`src/rtl/cnt_pkg.sv`:
```
// Shared definitions for the cascaded modulo-N counter family.
package cnt_pkg;

  // Count direction encodings as seen on the up input.
  localparam logic CNT_UP   = 1'b1;
  localparam logic CNT_DOWN = 1'b0;

  // Bits needed to hold 0..v-1. Never returns less than one bit.
  function automatic int unsigned cnt_clog2(input int unsigned v);
    int unsigned r;
    int unsigned p;
    r = 0;
    p = 1;
    while (p < v) begin
      p = p << 1;
      r++;
    end
    if (r == 0) r = 1;
    return r;
  endfunction

endpackage

```
`src/rtl/mod_n_digit.sv`:
```
// One modulo-N digit: clear, clamped parallel load, up/down step with wrap,
// plus a terminal flag that depends only on the held value and the direction.
module mod_n_digit import cnt_pkg::*; #(
  parameter int N = 10,
  parameter int W = cnt_clog2(N)
) (
  input  logic         clk,
  input  logic         rst,
  input  logic         en,
  input  logic         up,
  input  logic         clr,
  input  logic         load,
  input  logic [W-1:0] d,
  output logic [W-1:0] q,
  output logic         tc
);

  localparam logic [W-1:0] MAXV = W'(N - 1);

  logic [W-1:0] load_val;

  // Out-of-range load values saturate at the top code; the compare is done one
  // bit wider so a power-of-two N does not alias to zero.
  always_comb begin
    load_val = d;
    if ({1'b0, d} >= (W + 1)'(N)) load_val = MAXV;
  end

  // Terminal flag: last code in the current direction, independent of en.
  always_comb begin
    tc = (up == CNT_DOWN) ? (q == '0) : (q == MAXV);
  end

  // Digit register: clr beats load beats enabled step.
  always_ff @(posedge clk or negedge rst) begin
    if (!rst) begin
      q <= '0;
    end else if (clr) begin
      q <= '0;
    end else if (load) begin
      q <= load_val;
    end else if (en) begin
      if (up == CNT_UP) q <= (q == MAXV) ? '0 : q + 1'b1;
      else              q <= (q == '0) ? MAXV : q - 1'b1;
    end
  end

endmodule

```
`src/rtl/mod_cascade_counter.sv`:
```
// Multi-digit modulo-N counter built from a synchronous cascade of digits.
// The carry enable ripples combinationally; every digit shares one clock.
module mod_cascade_counter import cnt_pkg::*; #(
  parameter  int N      = 10,
  parameter  int DIGITS = 2,
  localparam int W      = cnt_clog2(N)
) (
  input  logic                clk,
  input  logic                rst,
  input  logic                ce,
  input  logic                up,
  input  logic                clr,
  input  logic                load,
  input  logic [DIGITS*W-1:0] d,
  output logic [DIGITS*W-1:0] q,
  output logic [DIGITS-1:0]   tc,
  output logic                ov
);

  for (genvar k = 0; k < DIGITS; k++) begin : g_digit
    logic dig_en;

    if (k == 0) begin : g_first
      // Lowest digit steps on every enabled cycle.
      always_comb begin
        dig_en = ce;
      end
    end else begin : g_upper
      // Higher digit steps only when every lower digit is at its terminal code.
      // Each digit ANDs tc directly rather than chaining dig_en, so no net
      // feeds back on itself.
      always_comb begin
        dig_en = ce;
        for (int unsigned j = 0; j < k; j++) dig_en = dig_en & tc[j];
      end
    end

    mod_n_digit #(.N(N), .W(W)) u_digit (
      .clk  (clk),
      .rst  (rst),
      .en   (dig_en),
      .up   (up),
      .clr  (clr),
      .load (load),
      .d    (d[k*W +: W]),
      .q    (q[k*W +: W]),
      .tc   (tc[k])
    );
  end

  // Whole-counter wrap indicator for the cycle whose edge wraps every digit.
  always_comb begin
    ov = ce & ~clr & ~load & (&tc);
  end

endmodule

```
`config.mk`:
```
export PLATFORM = asap7
export DESIGN_NAME = mod_cascade_counter
export DESIGN_NICKNAME = d
export VERILOG_FILES = /design/src/rtl/cnt_pkg.sv /design/src/rtl/mod_n_digit.sv /design/src/rtl/mod_cascade_counter.sv
export SDC_FILE = /design/constraint.sdc
export NUM_CORES = 1
export LEC_CHECK = 0
export BUFFER_PORTS_ARGS = -buffer_cell BUFx2_ASAP7_75t_R
export CAP_MARGIN = 0
export CORE_MARGIN = 0.75
export CORE_UTILIZATION = 45
export CORNER = BC
export DETAILED_ROUTE_END_ITERATION = 8
export PLACE_DENSITY = 0.7
export SLEW_MARGIN = 15
export SYNTH_ARGS = -nofsm -noshare
export SYNTH_HDL_FRONTEND = slang
export SYNTH_SLANG_ARGS = --single-unit
```
`constraint.sdc`:
```
# times in ps, capacitances in fF
create_clock -name clk -period 530 [get_ports clk]
set_clock_uncertainty 5 [all_clocks]
set_input_delay 26.5 -clock clk [delete_from_list [all_inputs] [get_ports clk]]
set_output_delay 26.5 -clock clk [all_outputs]
set_load 1 [all_outputs]
```
==> qor.yml, run 1 <==
instances_no_fill: 168
worstHoldPathType: "input pin to asynchronous set/reset pin"
cts.repair.resized: 0
fmaxAchievable_mhz: 4494
rr_startpoint: "g_digit[0].u_digit.q[0]"
outcome: "finished, final reports clean"
drt-vias-per-instance: 6.179
numPlacedInstances: 164
globalplace.congestion: 0.4793
critical_path_class: "flop to output port"
synth.yosys.seq_area_share_pct: 24.10
final_min_period_over_clock_period_pct: 41.98
hpwl_reported_at_the_end_of_detailed_placement_microns: 210.4
synth.area.top_cells: "DFFASRHQNx1_ASAP7_75t_R, OA21x2_ASAP7_75t_R, OA211x2_ASAP7_75t_R, AND3x1_ASAP7_75t_R, AO21x1_ASAP7_75t_R"
dominantRegCellSynth: "DFFASRHQNx1_ASAP7_75t_R"
mappedNetlistArea_sq_um: 12.58
dieArea_sq_um: 46.06
area_growth_pct: 19.11
worst_ep_arrival_time_ps: 191
rsz0062_at_grt: "no"
length_of_the_first_detailed_routing_pass_in_iterations: 3
initial_core_util_pct: 46.83
total_number_of_vias: 1038
final_net_count: 146
postSynthAreaPerCell_sq_um: 0.1198
clock_tree.buffer_depth: 2
grt_max_degree: 16
cts.sinks: 8
cts_root_buf: "BUFx2_ASAP7_75t_R"
compound_gate_fraction_of_synth_area_pct: 31.05
wl_m2_microns: 100
final_max_slew_viol_count: 0
relative_slew_slack_pct: 78.20
cts_tree: "built"
ff2ff_path_depth: 5
finalWirelength_microns: 253
p_leak_nw: 8.025
synth_area_leader_cell: "DFFASRHQNx1_ASAP7_75t_R"
synth_cells: 105
placementRows: 19
die-height_microns: 6.787
post_synth_top_area_share_pct: 24.10
globalRoute.totalOverflow: 0
largest_register_ffs: 8
core_sq_um: 26.87
postLayoutCellArea_sq_um: 14.99
ys_async_sr_fraction_pct: 100.0
timing.max_cap.violations: 0
m4_length_microns: 15
reg2reg_setup_slack_ps: 339
critical_path.startpoint_type: "flop"
finalSetupViolCount: 0
ant_nets: 0
buffer_ports.inserted: 24
timing.setup.tns_ps: 0
global_route.usage.total_pct: 7.561
num_io_pins: 25
layout.filler_cells: 161
ranking_of_synthesized_cells_by_instance_count: "INVx1_ASAP7_75t_R, OA21x2_ASAP7_75t_R"
grt_pass1_vias: 983
ys_ff_latch: 8
preCtsSetupSlack_ps: 339.1
critical_path_required_ps: 499
grt_first_pass_wirelength_microns: 413
post-layout-total-power_mw: 0.07240
main_combinational_cell_family_by_area_after_synthesis: "compound AO/OA/AOI/OAI gates"
yosys.cell_types.count: 29
synthAdderAreaFrac_pct: 0
post-route-worst-setup-slack_ps: 307.5
route.m3.wl_microns: 123
place_area_sq_um: 14.70
clk_pin_slew_worst_paths_ps: 12
yosys_warnings: 1
critPathMaxFanout: 8
final_hold_viol_count: 0
cts_htree_levels: 1
post_drt_wl_per_cell_microns: 1.506
final_layout_size_suffix_gt1_share_pct: 46.92
timing.final.crit_period_ps: 222.5
cellPowerDensity_mw_per_mm2: 4830
top_register: "g_digit.u_digit.q"
largest_registers: "g_digit.u_digit.q x8"
tritoncts.num_buffers: 3
cp-end-kind: "output port"
synth_simple_gate_area_share_pct: 22.60
initialDrtViolationCount: 23
drc: 0
tightestPinTransition_ps: 69.75
antenna-diode-count: 0
r2r-end: "g_digit[1].u_digit.q[2]"
chipWidth_microns: 6.787
worst_ir_drop_vdd_uv: 2105
synth_xor_xnor_area_share_pct: 7.764
clk-insertion-delay-late_ps: 28
==> worst max path at each step <==
stage | slack (ps) | to | cells after the start | start
after floorplan | 353 | g_digit[1].u_digit.q[1] | 5 | g_digit[0].u_digit.q[2]
after global placement | 341 | ov | 5 | g_digit[0].u_digit.q[0]
after detailed placement | 339 | ov | 5 | g_digit[0].u_digit.q[0]
after CTS | 307 | ov | 5 | g_digit[0].u_digit.q[0]
after global routing | 302 | ov | 5 | g_digit[0].u_digit.q[0]
final | 308 | ov | 5 | g_digit[0].u_digit.q[0]
==> metal layers <==
layer  vias up  share of wire (%)  track usage [%]
M1         411                  -                -
M2         545                 40            16.68
M3          61                 49            14.38
M4          21                5.9            2.619
M5           0                5.5            3.414
M6           0                  0                0
M7           -                  0                0
==> layout make-up <==
class	count	area, sq um	area share (%)
inverters	14	0.7290	4.864
tie cells	8	0.3499	2.335
multi-input cells	72	7.727	51.56
flip-flops and latches	8	3.033	20.23
repair buffers	25	1.823	12.16
well taps	38	1.108	7.393
clock buffers	3	0.2187	1.459
==> stage by stage <==
stage / util, % / hold WS [ps]
after floorplan: - / 4.597
final: 55.78 / 1.728
after global routing: 55.78 / 2.280
after CTS: 55.78 / 2.208
after global placement: 54.69 / 26.48
after detailed placement: 54.69 / 26.30
==> critical path, cell delays in order, from the launching register on <==
cell,delay [ps]
DFFASRHQNx1_ASAP7_75t_R,65
INVx4_ASAP7_75t_R,10
AND3x1_ASAP7_75t_R,20
OA211x2_ASAP7_75t_R,32
AND3x1_ASAP7_75t_R,20
BUFx2_ASAP7_75t_R,14
==> kinds of logic (layout without fill, tap and decap cells) <==
logic type	count (synthesis)	in the layout
and+or+nand+nor	30	30
DFF	8	8
xor gates and xnor gates	6	6
AOI/OAI and AO/OA	36	36
other	1	8
buffers and inverters	24	42
==> cells in the final DEF, fill, tap and decap left out, types with 2 or more instances in the layout <==
master / synthesis / final
AND2x2_ASAP7_75t_R: 5 / 5
AND3x1_ASAP7_75t_R: 8 / 8
AND4x1_ASAP7_75t_R: 2 / 2
AO21x1_ASAP7_75t_R: 8 / 8
AO32x1_ASAP7_75t_R: 5 / 5
AOI21x1_ASAP7_75t_R: 2 / 2
BUFx2_ASAP7_75t_R: 4 / 28
DFFASRHQNx1_ASAP7_75t_R: 8 / 8
INVx1_ASAP7_75t_R: 10 / 10
INVx2_ASAP7_75t_R: 2 / 2
INVx4_ASAP7_75t_R: 2 / 2
NOR2x1_ASAP7_75t_R: 6 / 6
OA211x2_ASAP7_75t_R: 8 / 8
OA21x2_ASAP7_75t_R: 10 / 10
OR3x1_ASAP7_75t_R: 4 / 4
TIEHIx1_ASAP7_75t_R: 1 / 8
XOR2x2_ASAP7_75t_R: 4 / 4
==> where the power goes <==
group	switching, mW	leakage, nW	internal (mW)
clock	0.00800	0.130	0.00759
sequential	0.00463	0.861	0.0180
combinational	0.0149	7.03	0.0192
==> timing repair <==
| item | CTS | global route |
|---|---|---|
| setup buffers | 0 | 0 |
| endpoints found under the hold margin | 8 | 0 |
| hold buffers | 1 | 0 |
| endpoints found under the setup margin | 0 | 0 |
Power figures use the tool's default switching activity.
==> run 2, diff against run 1 <==
==> constraint.sdc (replaced) <==
# times in ps, capacitances in fF
create_clock -name clk -period 220 [get_ports clk]
set_clock_uncertainty 5 [all_clocks]
set_input_delay 11 -clock clk [delete_from_list [all_inputs] [get_ports clk]]
set_output_delay 11 -clock clk [all_outputs]
set_load 1 [all_outputs]
==> run 2 against run 1 <==
Non-clock buffer count increased by 5; first-iteration DRC count decreased by 61%; global-route usage decreased by 0.072 points; cell count increased by 3.0%; hold slack improved by 1.1 ps; wire length increased by 2.8%; cell area increased by 2.6%; setup slack got worse by 290 ps; die area unchanged; core utilization increased by 1.5 points.
==> qor.yml, run 2 (synthesis results as in run 1) <==
post-cts-setup-buffers: 0  # unchanged
critical_path_required_ps: 204  # -294 ps
ant_nets: 0  # unchanged
relative_slew_slack_pct: 77.11  # -1.1 points
fmaxAchievable_mhz: 4838
grt_first_pass_wirelength_microns: 424  # +2.7%
antenna-diode-count: 0  # unchanged
worst_ep_arrival_time_ps: 191  # about the same
tritoncts.num_buffers: 3  # unchanged
layout.cells.most_common: "BUFx2_ASAP7_75t_R"
initialDrtViolationCount: 9  # -61%
dieArea_sq_um: 46.06  # unchanged
grt_max_degree: 16  # unchanged
cts_htree_levels: 1  # unchanged
final_cell_mix: "BUFx2_ASAP7_75t_R, INVx1_ASAP7_75t_R, OA21x2_ASAP7_75t_R"
outcome: "finished, final reports clean"
critPathMaxFanout: 8  # unchanged
timing.final.crit_period_ps: 206.7
rsz0062_at_grt: "no"
globalplace.congestion: 0.4948  # +3.2%
cts_tree: "built"
layout.filler_cells: 167  # +3.7%
critical_path_class: "flop to output port"
placementRows: 19  # unchanged
worstHoldPathType: "input pin to flop"
post_drt_wl_per_cell_microns: 1.503  # -0.20%
p_leak_nw: 8.418  # +4.9%
globalRoute.totalOverflow: 0  # unchanged
finalWirelength_microns: 260  # +2.8%
worst_ir_drop_vdd_uv: 5469  # +160%
chipWidth_microns: 6.787  # unchanged
cts_root_buf: "BUFx2_ASAP7_75t_R"
final_min_period_over_clock_period_pct: 93.96
finalSetupViolCount: 0  # unchanged
tightestPinTransition_ps: 73.25  # +3.501 ps
preCtsSetupSlack_ps: 31.59  # -307.6 ps
length_of_the_first_detailed_routing_pass_in_iterations: 2  # -1
final_max_slew_viol_count: 0  # unchanged
timing.setup.tns_ps: 0  # unchanged
drt-vias-per-instance: 6.197  # +0.29%
top_register: "g_digit.u_digit.q"
die-height_microns: 6.787  # unchanged
total_number_of_vias: 1072  # +3.3%
num_io_pins: 25  # unchanged
cp-end-kind: "output port"
final_layout_size_suffix_gt1_share_pct: 48.89  # +2.0 points
clk_pin_slew_worst_paths_ps: 11  # about the same
largest_register_ffs: 8  # unchanged
instances_no_fill: 173  # +3.0%
cts_hold_repair.buffers: 4  # +3
initial_core_util_pct: 46.83  # unchanged
cellPowerDensity_mw_per_mm2: 11470  # +140%
grt_pass1_vias: 1042  # +6.0%
cts.repair.resized: 0  # unchanged
clk-insertion-delay-late_ps: 27  # about the same
global_route.usage.total_pct: 7.489  # -0.072 points
critical_path.startpoint_type: "flop"
clock_tree.buffer_depth: 2  # unchanged
final_net_count: 151  # +3.4%
largest_registers: "g_digit.u_digit.q x8"
buffer_ports.inserted: 24  # unchanged
final_hold_viol_count: 0  # unchanged
numPlacedInstances: 166  # +1.2%
core_sq_um: 26.87  # unchanged
post-route-worst-setup-slack_ps: 13.30  # -294.2 ps
area_growth_pct: 22.24
drc: 0  # unchanged
timing.max_cap.violations: 0  # unchanged
hpwl_reported_at_the_end_of_detailed_placement_microns: 214.3  # +1.9%
cts.sinks: 8  # unchanged
[run 2: cell types whose count changed in the layout (fill, tap and decap cells not counted), sizes merged]
| cell | before | now |
|---|---|---|
| BUF | 28 | 33 |
[run 2: worst max-delay path: stages (launching register included)]
cell                     delay, ps
DFFASRHQNx1_ASAP7_75t_R         65
INVx4_ASAP7_75t_R               10
AND3x1_ASAP7_75t_R              21
OA211x2_ASAP7_75t_R             33
AND3x1_ASAP7_75t_R              20
BUFx2_ASAP7_75t_R               14
[run 2: final cells by class]
type                       count  area (sq um)  share of cell area (%)
multi-input combinational     72         7.727                   50.24
sequential                     8         3.033                   19.72
timing repair buffer          30         2.216                   14.41
tap                           38         1.108                   7.204
inverter                      14        0.7290                   4.739
tie                            8        0.3499                   2.275
clock buffer                   3        0.2187                   1.422
[run 2: metrics by stage]
stage	hold slack, ps	power (mW)	utilization (%)	cell area, sq um
floorplan	-10.90	0.1261	-	12.89
global placement	11.07	0.1380	55.34	14.87
detailed placement	11.04	0.1389	55.34	14.87
CTS	2.112	0.1765	57.24	15.38
global route	2.036	0.1840	57.24	15.38
finish	2.821	0.1764	57.24	15.38
[run 2: report_power, final]
part | switching [mW] | internal (mW) | total, mW
clock network | 0.0183 | 0.0183 | 0.0365
registers | 0.0101 | 0.0434 | 0.0535
logic | 0.0382 | 0.0482 | 0.0864
[run 2: per-layer routing]
| metal | wire (microns) | vias to the layer above | global-route usage [%] |
|---|---|---|---|
| M1 | - | 421 | - |
| M2 | 103 | 564 | 17.69 |
| M3 | 127 | 68 | 14.53 |
| M4 | 16 | 19 | 1.261 |
| M5 | 12 | 0 | 3.012 |
| M6 | 0 | 0 | 0 |
| M7 | 0 | - | 0 |
[run 2: path summary, 6_finish.rpt]
kind	start	endpoint	slack [ps]	depth (start not counted)
min in group asynchronous	rst	g_digit[0].u_digit.q[3]	10	4
min reg2reg	g_digit[0].u_digit.q[3]	g_digit[0].u_digit.q[3]	68	2
max in group asynchronous	rst	g_digit[1].u_digit.q[2]	189	4
max	g_digit[0].u_digit.q[0]	ov	13	5
max reg2reg	g_digit[1].u_digit.q[0]	g_digit[1].u_digit.q[3]	29	5
min	d[1]	g_digit[0].u_digit.q[1]	3	3
==> run 3, diff against run 2 <==
--- a/config.mk
+++ b/config.mk
@@ -11,7 +11,7 @@
 export CORE_UTILIZATION = 45
 export CORNER = BC
 export DETAILED_ROUTE_END_ITERATION = 8
-export PLACE_DENSITY = 0.7
+export PLACE_DENSITY = 0.81
 export SLEW_MARGIN = 15
 export SYNTH_ARGS = -nofsm -noshare
 export SYNTH_HDL_FRONTEND = slang
==> run 3 against run 2 <==
Setup slack better by 3.3 ps; first-iteration DRC count unchanged; fmax is 1.6% higher; clock power up 4%; sequential power is 3% lower; hold slack got worse by 1.1 ps; total power up 1.4%; non-clock buffer count is 1 higher; critical endpoint unchanged; largest cell class unchanged; highest routed layer unchanged.
==> qor.yml, run 3 (synthesis results as in run 1) <==
clock_tree.buffer_depth: 2  # unchanged
clk-insertion-delay-late_ps: 28  # about the same
core_sq_um: 26.87  # unchanged
cts_htree_levels: 1  # unchanged
outcome: "finished, final reports clean"
relative_slew_slack_pct: 79.04  # +1.9 points
num_io_pins: 25  # unchanged
m4_length_microns: 18  # +13%
post_drt_wl_per_cell_microns: 1.529  # +1.7%
timing.setup.tns_ps: 0  # unchanged
globalRoute.totalOverflow: 0  # unchanged
cts.repair.resized: 0  # unchanged
finalSetupViolCount: 0  # unchanged
antenna-diode-count: 0  # unchanged
final_core_util_pct: 57.57  # +0.33 points
cellPowerDensity_mw_per_mm2: 11560  # +0.82%
critPathMaxFanout: 8  # unchanged
total_number_of_vias: 1133  # +5.7%
drc: 0  # unchanged
wl_m2_microns: 89  # -14%
fmaxAchievable_mhz: 4917  # +1.6%
cp-end-kind: "output port"
instances_no_fill: 174  # +0.58%
place_area_sq_um: 14.96  # +0.59%
hpwl_reported_at_the_end_of_detailed_placement_microns: 214.6  # +0.14%
area_growth_pct: 22.94
cts_root_buf: "BUFx2_ASAP7_75t_R"
chipWidth_microns: 6.787  # unchanged
largest_register_ffs: 8  # unchanged
initial_core_util_pct: 46.83  # unchanged
final_max_slew_viol_count: 0  # unchanged
length_of_the_first_detailed_routing_pass_in_iterations: 3  # +1
cts_tree: "built"
critPathBufInv: 2  # unchanged
ant_nets: 0  # unchanged
critPathSlowestCell: "DFFASRHQNx1_ASAP7_75t_R"
cts.sinks: 8  # unchanged
finalWirelength_microns: 266  # +2.3%
timing.final.crit_period_ps: 203.4  # -3.339 ps
final_min_period_over_clock_period_pct: 92.44  # -1.5 points
globalplace.congestion: 0.4821  # -2.6%
tightestPinTransition_ps: 67.07  # -6.177 ps
max_incr_delay_on_cp_ps: 53  # -12 ps
dieArea_sq_um: 46.06  # unchanged
layout.cells.most_common: "BUFx2_ASAP7_75t_R"
route.m3.wl_microns: 149  # +17%
critical_path_class: "flop to output port"
initialDrtViolationCount: 9  # unchanged
postLayoutCellArea_sq_um: 15.47  # +0.57%
critical_path_required_ps: 204  # about the same
worst_ir_drop_vdd_uv: 3892  # -29%
placementRows: 19  # unchanged
clk_pin_slew_worst_paths_ps: 12  # about the same
timing.max_cap.violations: 0  # unchanged
die-height_microns: 6.787  # unchanged
worstHoldPathType: "input pin to flop"
tritoncts.num_buffers: 3  # unchanged
largest_registers: "g_digit.u_digit.q x8"
critical_path.cell_chain: "INVx2 > AND3x1 > OA211x2 > AND3x1 > BUFx2"
final_hold_viol_count: 0  # unchanged
grt_pass1_vias: 1081  # +3.7%
buffer_ports.inserted: 24  # unchanged
critical_path.startpoint_type: "flop"
crit_top_cell: "AND3x1_ASAP7_75t_R"
grt_first_pass_wirelength_microns: 433  # +2.1%
top_register: "g_digit.u_digit.q"
final_layout_size_suffix_gt1_share_pct: 49.26  # +0.38 points
p_leak_nw: 8.502  # +0.99%
final_cell_mix: "BUFx2_ASAP7_75t_R, INVx1_ASAP7_75t_R, OA21x2_ASAP7_75t_R"
final_net_count: 152  # +0.66%
worst_ep_arrival_time_ps: 187  # -3 ps
global_route.usage.total_pct: 7.788  # +0.30 points
cp_top_family: "flip-flops"
numPlacedInstances: 167  # +0.60%
rsz0062_at_grt: "no"
drt-vias-per-instance: 6.511  # +5.1%
grt_max_degree: 16  # unchanged
[run 3: cell count changes in the layout (fill, tap and decap cells not counted)]
cell               before  now
BUFx3_ASAP7_75t_R       2    3
[run 3: final timing paths]
kind	start	to	slack, ps	cells after the start
max in group asynchronous	rst	g_digit[0].u_digit.q[1]	188	4
min	d[1]	g_digit[0].u_digit.q[1]	2	3
min reg2reg	g_digit[0].u_digit.q[3]	g_digit[0].u_digit.q[3]	67	2
min in group asynchronous	rst	g_digit[1].u_digit.q[1]	9	4
max	g_digit[0].u_digit.q[3]	ov	17	5
max reg2reg	g_digit[0].u_digit.q[3]	g_digit[1].u_digit.q[2]	32	5
[run 3: report_power, final]
group / internal [mW] / switching [mW] / total (mW)
combinational: 0.0489 / 0.0403 / 0.0892
clock: 0.0183 / 0.0195 / 0.0378
sequential: 0.0433 / 0.00859 / 0.0519
total: 0.111 / 0.0684 / 0.179
[run 3: what timing repair did]
| action | in CTS | in global routing |
|---|---|---|
| hold buffers | 4 | 0 |
| setup buffers | 0 | 0 |
| endpoints found under the hold margin | 9 | 0 |
[run 3: per-stage QoR]
step	power [mW]	hold slack [ps]	setup slack (ps)
after CTS	0.1779	1.850	18.09
after global placement	0.1384	11.03	38.51
final	0.1789	1.760	16.63
after global routing	0.1851	1.770	11.85
after floorplan	0.1261	-10.90	43.23
after detailed placement	0.1398	10.92	35.52
[run 3: final cells by class]
cell class              count  area (sq um)
clock buffers               3        0.2187
fillers                   158         11.40
inverters                  14        0.7290
multi-input cells          72         7.727
flip-flops and latches      8         3.033
well taps                  38         1.108
tie cells                   8        0.3499
repair buffers             31         2.304
[run 3: worst register-to-register path, stage delays in order (launching register included)]
cell	delay, ps
DFFASRHQNx1_ASAP7_75t_R	53
INVx2_ASAP7_75t_R	17
AND3x1_ASAP7_75t_R	22
OA211x2_ASAP7_75t_R	33
OA211x2_ASAP7_75t_R	27
AO32x1_ASAP7_75t_R	18
[run 3: per-layer routing]
metal	part of all wire, %	vias to the layer above	global-route usage [%]
M2	33	624	14.37
M1	-	423	-
M3	56	71	18.36
M7	0	-	0
M4	6.8	15	1.649
M6	0	0	0
M5	3.4	0	3.012
